==> config.mk <==
export PLATFORM = asap7
export DESIGN_NAME = pipeline_stall_scheduler
export DESIGN_NICKNAME = d
export VERILOG_FILES = /design/src/rtl/pipe_ctrl_pkg.sv /design/src/rtl/mdu_occupancy_counter.sv /design/src/rtl/pipeline_stall_scheduler.sv
export SDC_FILE = /design/constraint.sdc
export NUM_CORES = 1
export LEC_CHECK = 0
export BUFFER_PORTS_ARGS = -buffer_cell BUFx2_ASAP7_75t_R
export CORE_UTILIZATION = 49
export CORNER = TC
export DETAILED_ROUTE_END_ITERATION = 6
export GPL_TIMING_DRIVEN = 0
export PLACE_DENSITY = 0.75
export SYNTH_ARGS = -nofsm -noshare
export SYNTH_HDL_FRONTEND = slang
export SYNTH_SLANG_ARGS = --single-unit
==> constraint.sdc <==
# times in ps, capacitances in fF
create_clock -name clk -period 250 [get_ports clk]
set_input_delay 12.5 -clock clk [delete_from_list [all_inputs] [get_ports clk]]
set_output_delay 12.5 -clock clk [all_outputs]
set_load 2 [all_outputs]
==> src/rtl/pipe_ctrl_pkg.sv <==
// Shared pipeline-control types and constants for the stall/flush scheduler.
// Used by pipeline_stall_scheduler and mdu_occupancy_counter.
package pipe_ctrl_pkg;

   typedef enum logic [1:0] {
      SCHED_RUN      = 2'd0,
      SCHED_MDU_BUSY = 2'd1
   } sched_state_t;

   localparam logic [4:0] REG_ZERO           = 5'd0;
   localparam int         MDU_CYCLES_DEFAULT = 32;

   // A load into $zero never produces a real value, so it can never create a hazard.
   function automatic logic reg_match(input logic [4:0] dst, input logic [4:0] src);
      return (dst != REG_ZERO) && (dst == src);
   endfunction

endpackage

==> src/rtl/mdu_occupancy_counter.sv <==
// Down-counter that tracks how many EX cycles remain for an in-flight mult/div.
// It holds at zero, and the zero flag marks the final busy cycle.
module mdu_occupancy_counter
   import pipe_ctrl_pkg::*;
#(
   parameter int CNT_W = 8
) (
   input  logic             clk,
   input  logic             rst_n,
   input  logic             load,
   input  logic [CNT_W-1:0] load_value,
   input  logic             enable,
   output logic             zero
);

   logic [CNT_W-1:0] count;

   always_ff @(posedge clk or negedge rst_n) begin
      if (!rst_n) begin
         count <= '0;
      end else if (load) begin
         count <= load_value;
      end else if (enable && (count != '0)) begin
         count <= count - 1'b1;
      end
   end

   assign zero = (count == '0);

endmodule

==> src/rtl/pipeline_stall_scheduler.sv <==
// Central stall/flush scheduler for the 5-stage MIPS pipeline: branch flush, load-use stall, MDU stall.
// Optional build macro PIPE_SCHED_PERF_CNT_EN adds the stall_cycles/flush_count counters.
module pipeline_stall_scheduler
   import pipe_ctrl_pkg::*;
#(
   parameter int MDU_CYCLES = MDU_CYCLES_DEFAULT,
   parameter int CNT_W      = 8
) (
   input  logic        clk,
   input  logic        rst_n,
   input  logic        ID_EX_MemRead,
   input  logic [4:0]  ID_EX_RtAddr,
   input  logic [4:0]  IF_ID_RsAddr,
   input  logic [4:0]  IF_ID_RtAddr,
   input  logic        IF_ID_UsesRt,
   input  logic        ID_MduStart,
   input  logic        ID_ReadsHiLo,
   input  logic        EX_BranchTaken,
   output logic        PCWrite,
   output logic        IF_ID_Write,
   output logic        IF_ID_Flush,
   output logic        ID_EX_Bubble,
   output logic        mdu_busy,
   output logic [1:0]  sched_state
`ifdef PIPE_SCHED_PERF_CNT_EN
   ,
   output logic [31:0] stall_cycles,
   output logic [31:0] flush_count
`endif
);

   localparam logic [CNT_W-1:0] MDU_LOAD = CNT_W'(MDU_CYCLES - 1);

   sched_state_t state;
   logic         luh;
   logic         mduc;
   logic         mdu_issue;
   logic         cnt_zero;

   assign luh = ID_EX_MemRead &&
                (reg_match(ID_EX_RtAddr, IF_ID_RsAddr) ||
                 (IF_ID_UsesRt && reg_match(ID_EX_RtAddr, IF_ID_RtAddr)));

   assign mduc = (state == SCHED_MDU_BUSY) && (ID_MduStart || ID_ReadsHiLo);

   // A branch squashes the ID instruction, so a squashed mult/div must never start the MDU.
   assign mdu_issue = (state == SCHED_RUN) && ID_MduStart && !EX_BranchTaken && !luh;

   mdu_occupancy_counter #(
      .CNT_W (CNT_W)
   ) u_mdu_cnt (
      .clk        (clk),
      .rst_n      (rst_n),
      .load       (mdu_issue),
      .load_value (MDU_LOAD),
      .enable     (state == SCHED_MDU_BUSY),
      .zero       (cnt_zero)
   );

   always_ff @(posedge clk or negedge rst_n) begin
      if (!rst_n) begin
         state    <= SCHED_RUN;
         mdu_busy <= 1'b0;
      end else begin
         case (state)
            SCHED_RUN: begin
               if (mdu_issue) begin
                  state    <= SCHED_MDU_BUSY;
                  mdu_busy <= 1'b1;
               end
            end
            SCHED_MDU_BUSY: begin
               // The count keeps running through branch flushes; the operation was already issued.
               if (cnt_zero) begin
                  state    <= SCHED_RUN;
                  mdu_busy <= 1'b0;
               end
            end
            default: begin
               state    <= SCHED_RUN;
               mdu_busy <= 1'b0;
            end
         endcase
      end
   end

   assign sched_state = state;

   always_comb begin
      PCWrite      = 1'b1;
      IF_ID_Write  = 1'b1;
      IF_ID_Flush  = 1'b0;
      ID_EX_Bubble = 1'b0;
      if (!rst_n) begin
         PCWrite      = 1'b0;
         IF_ID_Write  = 1'b0;
         IF_ID_Flush  = 1'b1;
         ID_EX_Bubble = 1'b1;
      end else if (EX_BranchTaken) begin
         IF_ID_Flush  = 1'b1;
         ID_EX_Bubble = 1'b1;
      end else if (luh || mduc) begin
         PCWrite      = 1'b0;
         IF_ID_Write  = 1'b0;
         ID_EX_Bubble = 1'b1;
      end
   end

`ifdef PIPE_SCHED_PERF_CNT_EN
   always_ff @(posedge clk or negedge rst_n) begin
      if (!rst_n) begin
         stall_cycles <= '0;
         flush_count  <= '0;
      end else begin
         if (!PCWrite && (stall_cycles != 32'hFFFF_FFFF)) begin
            stall_cycles <= stall_cycles + 32'd1;
         end
         if (IF_ID_Flush && (flush_count != 32'hFFFF_FFFF)) begin
            flush_count <= flush_count + 32'd1;
         end
      end
   end
`endif

endmodule

==> results.yml, run 1 <==
finish:
  area_delta_synth_final_pct: 33.3
  drive_gt1_share_pct: 44.9
  layout.nets: 150
  layout_common_cells: "34 x BUFx2, 9 x AND3x1, 9 x DFFASRHQNx1, 9 x TIEHIx1"
  fin_area_um2: 16.2
  antenna_cells: 0
  regArea_um2: 3.41
  nFillCells: 136
  mostFrequentLayoutCell: "BUFx2"
  multi_input_area_um2: 7.80
yosys:
  seq_area_frac_synth_pct: 28.1
  ys_types: 29
  synth_cells: 86
  ys_ff_latch: 9
  avgSynthCellArea_um2: 0.141
  netlist_area_um2: 12.1
  synth_top_area_share_pct: 28.1
  synth_area_leader_cell: "DFFASRHQNx1"
  ys_warn_count: 1
  synth_area_leaders: "DFFASRHQNx1 28%, XNOR2x2 7.9%, XNOR2x1 7.2%"
timing:
  tightest_slew_ps: 64.4
  setup_violations: 0
  finalCritPeriodShare_pct: 93.0
  slew_headroom_pct: 79.9
  timing_max_transition_violations_final: 0
  max_freq_mhz: 4300
  skew_ps: 4.23
  rsz0062_at_grt: "false"
  worst_slack_ps: 17.6
  min_period_ps: 232
  holdWs_ps: 3.69
  hold_violations: 0
  fin_tns_setup_ps: 0
job:
  maxCapViolations: 0
drt:
  num_vias: 935
  wirelength_um: 232
  first_iter_violations: 1
  via_per_inst: 5.74
  wl_m2_um: 78
  drtAntennaViolNets: 0
  drc: 0
  routedWlPerCell_um: 1.42
  wl_m4_um: 29
  firstDrtPassIters: 2
  route.m3.wl_um: 112
place:
  numPortBuffers: 27
  hpwl_um: 196
  gp_congestion: 0.491
  dpl_cell_area_um2: 15.5
  place_ws_ps: 25.6
setup_path:
  rrSetupSlack_ps: 22
  reg2reg_from: "u_mdu_cnt.count[1]"
  ff2ff_path_depth: 4
  path_class: "flop to output pin"
  cp-start-kind: "flop"
  cp_max_fo: 7
  end_kind: "output pin"
  worstPathRequired_ps: 238
  critPathArrivalTime_ps: 220
  r2r-end: "u_mdu_cnt.count[1]"
power_and_ir_drop:
  irDropWorstVdd_mv: 5.23
  leakage_nw: 11.5
  p_per_area_nw_per_um2: 15800
clocking:
  cts-htree-levels: 1
  clk_latency_ps: 41
  numCtsBuffers: 3
  cts_tree: "done"
  cts.root.buffer_cell: "BUFx2"
  clock-sinks: 9
  ctsLongestPathBuffers: 2
  path_clk_slew_ps: 21
floorplanning:
  die_area_um2: 48.7
  fp.coreArea_um2: 23.9
  initial_core_util_pct: 50.9
  rows: 18
  die_width_um: 6.98
  die_h_um: 6.98
  pin_count: 29
global_routing:
  grt_pass1_wl_um: 389
  grt_pass1_vias: 935
  grt_max_degree: 10
  track_usage_pct: 6.22
  grt_overflow: 0
status:
  status: "finished clean"
hold_path:
  hold_path.class: "input port to async pin"
[where the power goes]
part	internal [mW]	switching (mW)	total, mW
logic	0.0702	0.0605	0.131
clock network	0.0290	0.0161	0.0451
registers	0.0581	0.0212	0.0793
total	0.157	0.0978	0.255
[worst max-delay path by stage]
stage / start / end / slack (ps)
after global routing: mdu_busy / ID_EX_Bubble / 10
after detailed placement: u_mdu_cnt.count[1] / u_mdu_cnt.count[1] / 26
after global placement: u_mdu_cnt.count[1] / u_mdu_cnt.count[1] / 26
after floorplan: u_mdu_cnt.count[1] / u_mdu_cnt.count[1] / 34
final: mdu_busy / ID_EX_Bubble / 18
after CTS: mdu_busy / PCWrite / 5
[area by class of cell]
| cell class | count | area share, % |
|---|---|---|
| multi-input cells | 62 | 48.2 |
| flip-flops and latches | 9 | 21.1 |
| repair buffers | 30 | 13.6 |
| well taps | 36 | 6.49 |
| plain buffers | 5 | 3.24 |
| tie cells | 10 | 2.70 |
| clock buffers | 4 | 2.61 |
| inverters | 7 | 2.07 |
[kinds of logic after synthesis]
kind of cell | count (synthesis) | share of synthesized area, %
AO/OA/AOI/OAI | 16 | 18.0
XOR/XNOR | 11 | 15.1
buffers and inverters | 13 | 6.96
flip-flops | 9 | 28.1
other | 2 | 0.720
AND/OR/NAND/NOR | 35 | 31.1
[sequential cells by signal, indices dropped and copies added (netlist names)]
name             cells
mdu_busy             1
u_mdu_cnt.count      8
[layer usage]
layer | GRT usage (%) | vias up | share of wire [%]
M4 | 4.08 | 18 | 13
M1 | - | 369 | -
M7 | 0 | - | 0
M6 | 0 | 0 | 0
M2 | 11.2 | 488 | 34
M3 | 12.4 | 60 | 48
M5 | 2.96 | 0 | 5.2
[cells in the mapped netlist]
library cell and n:
AND3x1 9, DFFASRHQNx1 9, INVx1 7, XNOR2x2 6, XNOR2x1 5, NAND2x1 4
NOR2x1 4, AO21x1 3, AOI21x1 3, BUFx2 3, OR4x1 3, OR5x1 3
AND2x2 2, AND4x1 2, AND5x2 2, AO211x2 2, AOI211x1 2, BUFx3 2
NAND3x1 2, OA21x2 2, OR2x2 2, OR3x1 2, AO32x1 1, AOI221x1 1
BUFx6f 1, OA211x2 1, OAI21x1 1, TIEHIx1 1, TIELOx1 1
[worst max-delay path, cell delays in order (launching register included)]
cell and delay, ps:
DFFASRHQNx1 60, BUFx6f 20, INVx3 11, OA21x2 21, OR2x2 23, AO21x1 21
BUFx2 21
[through the flow]
stage,util [%],power (mW),cells
finish,67.8,0.255,163
global route,67.8,0.264,163
CTS,68.1,0.255,164
detailed placement,65.0,0.205,157
global placement,65.0,0.203,157
floorplan,-,0.181,94
[timing repair]
action	4_1_cts	5_1_grt
setup buffers	1	0
hold buffers	2	0
gates cloned	0	0
resized for setup	3	0
endpoints found under the setup margin	3	1
endpoints found under the hold margin	9	0
(Power assumes the default switching activity.)
==> run 2: changes to the inputs <==
Settings changed: PLACE_DENSITY 0.75 to 0.77.
Clock period 250 ps to 225 ps, I/O delays scaled along.
==> results.yml, run 2 (same netlist as run 1, synthesis figures left out) <==
finish:
  antenna_cells: 0
  layout.nets: 153
  layout_common_cells: "34 x BUFx2, 9 x AND3x1, 9 x DFFASRHQNx1, 9 x TIEHIx1"
  regMostFlops: "u_mdu_cnt.count"
  area_delta_synth_final_pct: 35.4
  drive_gt1_share_pct: 46.9
  stdcell_count: 166
  fin_area_um2: 16.4
  top_regs: "u_mdu_cnt.count x8, mdu_busy x1"
  mostFrequentLayoutCell: "BUFx2"
  largest_reg_flops: 8
setup_path:
  cp-start-kind: "flop"
  end_kind: "output pin"
  cp_max_fo: 2
  path_class: "flop to output pin"
  cp_slowest_cell: "DFFASRHQNx1"
  worstPathRequired_ps: 214
  crit_buf_inv: 3
  path_cells: "BUFx6f, INVx5, OA21x2, OR2x2, AO21x1, BUFx3"
  path_delay_family: "flip-flops"
  slowest_delay_ps: 59
  critPathArrivalTime_ps: 212
floorplanning:
  die_h_um: 6.98
  fp.coreArea_um2: 23.9
  rows: 18
  die_width_um: 6.98
  pin_count: 29
  die_area_um2: 48.7
  initial_core_util_pct: 50.9
global_routing:
  grt_pass1_wl_um: 402
  grt_max_degree: 10
  track_usage_pct: 6.52
  grt_overflow: 0
  grt_pass1_vias: 968
clocking:
  path_clk_slew_ps: 19
  cts_tree: "done"
  cts.root.buffer_cell: "BUFx2"
  ctsLongestPathBuffers: 2
  clock-sinks: 9
  numCtsBuffers: 3
  clk_latency_ps: 39
  cts-htree-levels: 1
drt:
  firstDrtPassIters: 2
  wirelength_um: 247
  drc: 0
  num_vias: 949
  drtAntennaViolNets: 0
  via_per_inst: 5.72
  first_iter_violations: 6
  routedWlPerCell_um: 1.49
timing:
  holdWs_ps: 5.87
  setup_violations: 0
  max_freq_mhz: 4480
  hold_violations: 0
  timing_max_transition_violations_final: 0
  skew_ps: 2.68
  finalCritPeriodShare_pct: 99.1
  tightest_slew_ps: 59.2
  min_period_ps: 223
  rsz0062_at_grt: "true"
  slew_headroom_pct: 81.5
  fin_tns_setup_ps: 0
power_and_ir_drop:
  p_per_area_nw_per_um2: 17100
  leakage_nw: 11.9
  irDropWorstVdd_mv: 5.97
place:
  dpl_cell_area_um2: 15.5
  hpwl_um: 207
  dp.cells: 157
  gp_congestion: 0.497
  numPortBuffers: 27
hold_path:
  hold_path.class: "input port to async pin"
job:
  maxCapViolations: 0
status:
  status: "finished clean"
run 2: power breakdown:
part / leakage, nW / total (mW) / switching, mW / internal [mW]
Clock: 0.273 / 0.0344 / 0.0165 / 0.0180
Combinational: 10.1 / 0.162 / 0.0744 / 0.0875
Sequential: 1.54 / 0.0856 / 0.0211 / 0.0646
Total: 11.9 / 0.282 / 0.112 / 0.170
run 2: cell type report:
cell class / count / area, µm²
tie cells: 10 / 0.437
flip-flops and latches: 9 / 3.41
well taps: 36 / 1.05
multi-input cells: 62 / 7.86
repair buffers: 33 / 2.51
inverters: 7 / 0.365
clock buffers: 4 / 0.292
plain buffers: 5 / 0.525
fillers: 132 / 7.44
run 2: final timing paths:
| path | cells past startpoint | to | start | slack [ps] |
|---|---|---|---|---|
| setup / recovery | 6 | ID_EX_Bubble | mdu_busy | 2 |
| hold / removal | 3 | u_mdu_cnt.count[1] | rst_n | 6 |
| setup reg to reg | 6 | u_mdu_cnt.count[7] | mdu_busy | 5 |
| hold reg to reg | 2 | u_mdu_cnt.count[7] | u_mdu_cnt.count[7] | 85 |
| max in group asynchronous | 3 | u_mdu_cnt.count[4] | rst_n | 200 |
| min in group clk | 3 | u_mdu_cnt.count[6] | EX_BranchTaken | 13 |
run 2: repair_timing:
action	4_1_cts	5_1_grt
hold buffers	2	0
pin swaps	1	2
gates resized for setup	6	2
setup buffers	3	1
setup endpoints to repair	4	10
endpoints found under the hold margin	9	0
run 2: per-stage QoR:
step | worst slack (ps) | utilization, % | power [mW]
2_1_floorplan | 8.99 | - | 0.201
4_1_cts | 0.275 | 68.1 | 0.277
5_1_grt | -4.35 | 68.9 | 0.292
6_report | 1.94 | 68.9 | 0.282
3_3_place_gp | 1.86 | 65.0 | 0.226
3_5_place_dp | -0.354 | 65.0 | 0.229
run 2: layer usage:
layer	vias up	wire length [µm]	GRT usage (%)
M3	55	130	14.3
M6	0	0	0
M4	20	23	3.57
M1	375	-	-
M7	-	0	0
M2	499	79	11.3
M5	0	14	2.61
run 2: worst register-to-register path, delay by kind of cell, from the launching register on:
kind	cells	stage delay (ps)
buffers and inverters	2	47
AO/OA/AOI/OAI	1	30
AND/OR/NAND/NOR	3	65
flip-flops	1	61
==> run 3: changes to the inputs <==
Settings changed: PLACE_DENSITY 0.77 to not set, PLACE_DENSITY_LB_ADDON set to 0.2.
Clock period 225 ps to 266 ps, I/O delays scaled along.
==> results.yml, run 3 (same netlist as run 1, synthesis figures left out) <==
timing:
  hold_violations: 0
  rsz0062_at_grt: "false"
  max_freq_mhz: 3950
  slew_headroom_pct: 79.9
  setup_violations: 0
  skew_ps: 3.25
  min_period_ps: 253
  timing_max_transition_violations_final: 0
  fin_tns_setup_ps: 0
  finalCritPeriodShare_pct: 95.3
  tightest_slew_ps: 64.3
setup_path:
  worstPathRequired_ps: 253
  end_kind: "output pin"
  cp-start-kind: "flop"
  critPathArrivalTime_ps: 240
  path_class: "flop to output pin"
  rrSetupSlack_ps: 37
  cp_max_fo: 7
power_and_ir_drop:
  clkPwrFrac_pct: 13.2
  internal_power_mw: 0.133
  irDropWorstVdd_mv: 4.21
  power_frac_seq_pct: 33.2
  p_per_area_nw_per_um2: 13900
  switching_share_pct: 40.0
  p_comb_share_pct: 53.6
  netSwitchingPower_mw: 0.0888
  leakage_nw: 11.0
place:
  gp_congestion: 0.481
  hpwl_um: 190
  numPortBuffers: 27
  dp.cells: 157
drt:
  drtAntennaViolNets: 0
  num_vias: 959
  firstDrtPassIters: 1
  drc: 0
  first_iter_violations: 0
  routedWlPerCell_um: 1.36
  via_per_inst: 5.88
  wirelength_um: 221
finish:
  layout_common_cells: "36 x BUFx2, 9 x AND3x1, 9 x DFFASRHQNx1, 9 x TIEHIx1"
  layout.nets: 150
  stdcell_count: 163
  antenna_cells: 0
  drive_gt1_share_pct: 44.9
  largest_reg_flops: 8
  mostFrequentLayoutCell: "BUFx2"
  area_delta_synth_final_pct: 31.5
  regMostFlops: "u_mdu_cnt.count"
  top_regs: "u_mdu_cnt.count x8, mdu_busy x1"
clocking:
  clock-sinks: 9
  ctsLongestPathBuffers: 2
  clk_latency_ps: 39
  path_clk_slew_ps: 19
  numCtsBuffers: 3
  cts.root.buffer_cell: "BUFx2"
  cts_tree: "done"
  cts-htree-levels: 1
global_routing:
  grt_pass1_wl_um: 392
  grt_pass1_vias: 951
  grt_most_used_layer: "M3"
  use_m2_pct: 12.0
  track_usage_pct: 6.18
  use_m4_pct: 3.49
  gr-usage-m3_pct: 12.2
  grt_overflow: 0
  grt_max_degree: 10
floorplanning:
  die_width_um: 6.98
  die_h_um: 6.98
  pin_count: 29
  fp.coreArea_um2: 23.9
  initial_core_util_pct: 50.9
  rows: 18
  die_area_um2: 48.7
status:
  status: "finished clean"
hold_path:
  hold_path.class: "input port to async pin"
job:
  maxCapViolations: 0
-- run 3: path summary, 6_finish.rpt --
| kind | startpoint | endpoint | cells past startpoint |
|---|---|---|---|
| hold reg to reg | u_mdu_cnt.count[7] | u_mdu_cnt.count[7] | 2 |
| hold / removal | rst_n | u_mdu_cnt.count[2] | 3 |
| min in group clk | EX_BranchTaken | u_mdu_cnt.count[7] | 3 |
| setup reg to reg | u_mdu_cnt.count[1] | u_mdu_cnt.count[1] | 4 |
| max in group asynchronous | rst_n | u_mdu_cnt.count[6] | 3 |
| setup / recovery | mdu_busy | PCWrite | 6 |
-- run 3: cell type report --
type                            instances  area, µm²
Timing Repair Buffer                   29       2.11
Buffer                                  6      0.539
Tap cell                               36       1.05
Sequential cell                         9       3.41
Fill cell                             129       7.92
Inverter                                7      0.321
Multi-Input combinational cell         62       7.80
Clock buffer                            4      0.292
Tie cell                               10      0.437
-- run 3: what timing repair did --
action,4_1_cts,5_1_grt
setup endpoints to repair,1,0
gates resized for setup,1,0
setup buffers,0,0
hold buffers,2,0
endpoints found under the hold margin,9,0
-- run 3: critical path, cell delays in order, from the launching register on --
cell and delay (ps):
DFFASRHQNx1 57, BUFx3 29, INVx2 19, OA21x2 28
AOI221x1 20, BUFx2 25, BUFx2 21
-- run 3: power by group through the flow --
| stage | Combinational, mW | Sequential [mW] | Clock [mW] |
|---|---|---|---|
| detailed placement | 0.117 | 0.0745 | 0 |
| finish | 0.119 | 0.0737 | 0.0293 |
| floorplan | 0.0972 | 0.0729 | 0 |
| global route | 0.125 | 0.0749 | 0.0308 |
| CTS | 0.119 | 0.0735 | 0.0295 |
| global placement | 0.116 | 0.0742 | 0 |
-- run 3: layer usage --
layer  wire length (µm)  vias up
M5                   10        0
M1                    -      368
M3                  110       64
M2                   75      509
M7                    0        -
M6                    0        0
M4                   25       18
-- run 3: through the flow --
step                      power [mW]  setup slack (ps)  hold WS [ps]  utilization (%)  area (µm²)
after CTS                      0.221              12.5          6.45             66.8        16.0
after detailed placement       0.192              41.7          17.4             65.0        15.5
after floorplan                0.170              50.0         -7.86                -        12.5
after global placement         0.190              42.7          17.0             65.0        15.5
final                          0.222              12.6          5.58             66.8        16.0
after global routing           0.231              1.88          6.27             66.8        16.0
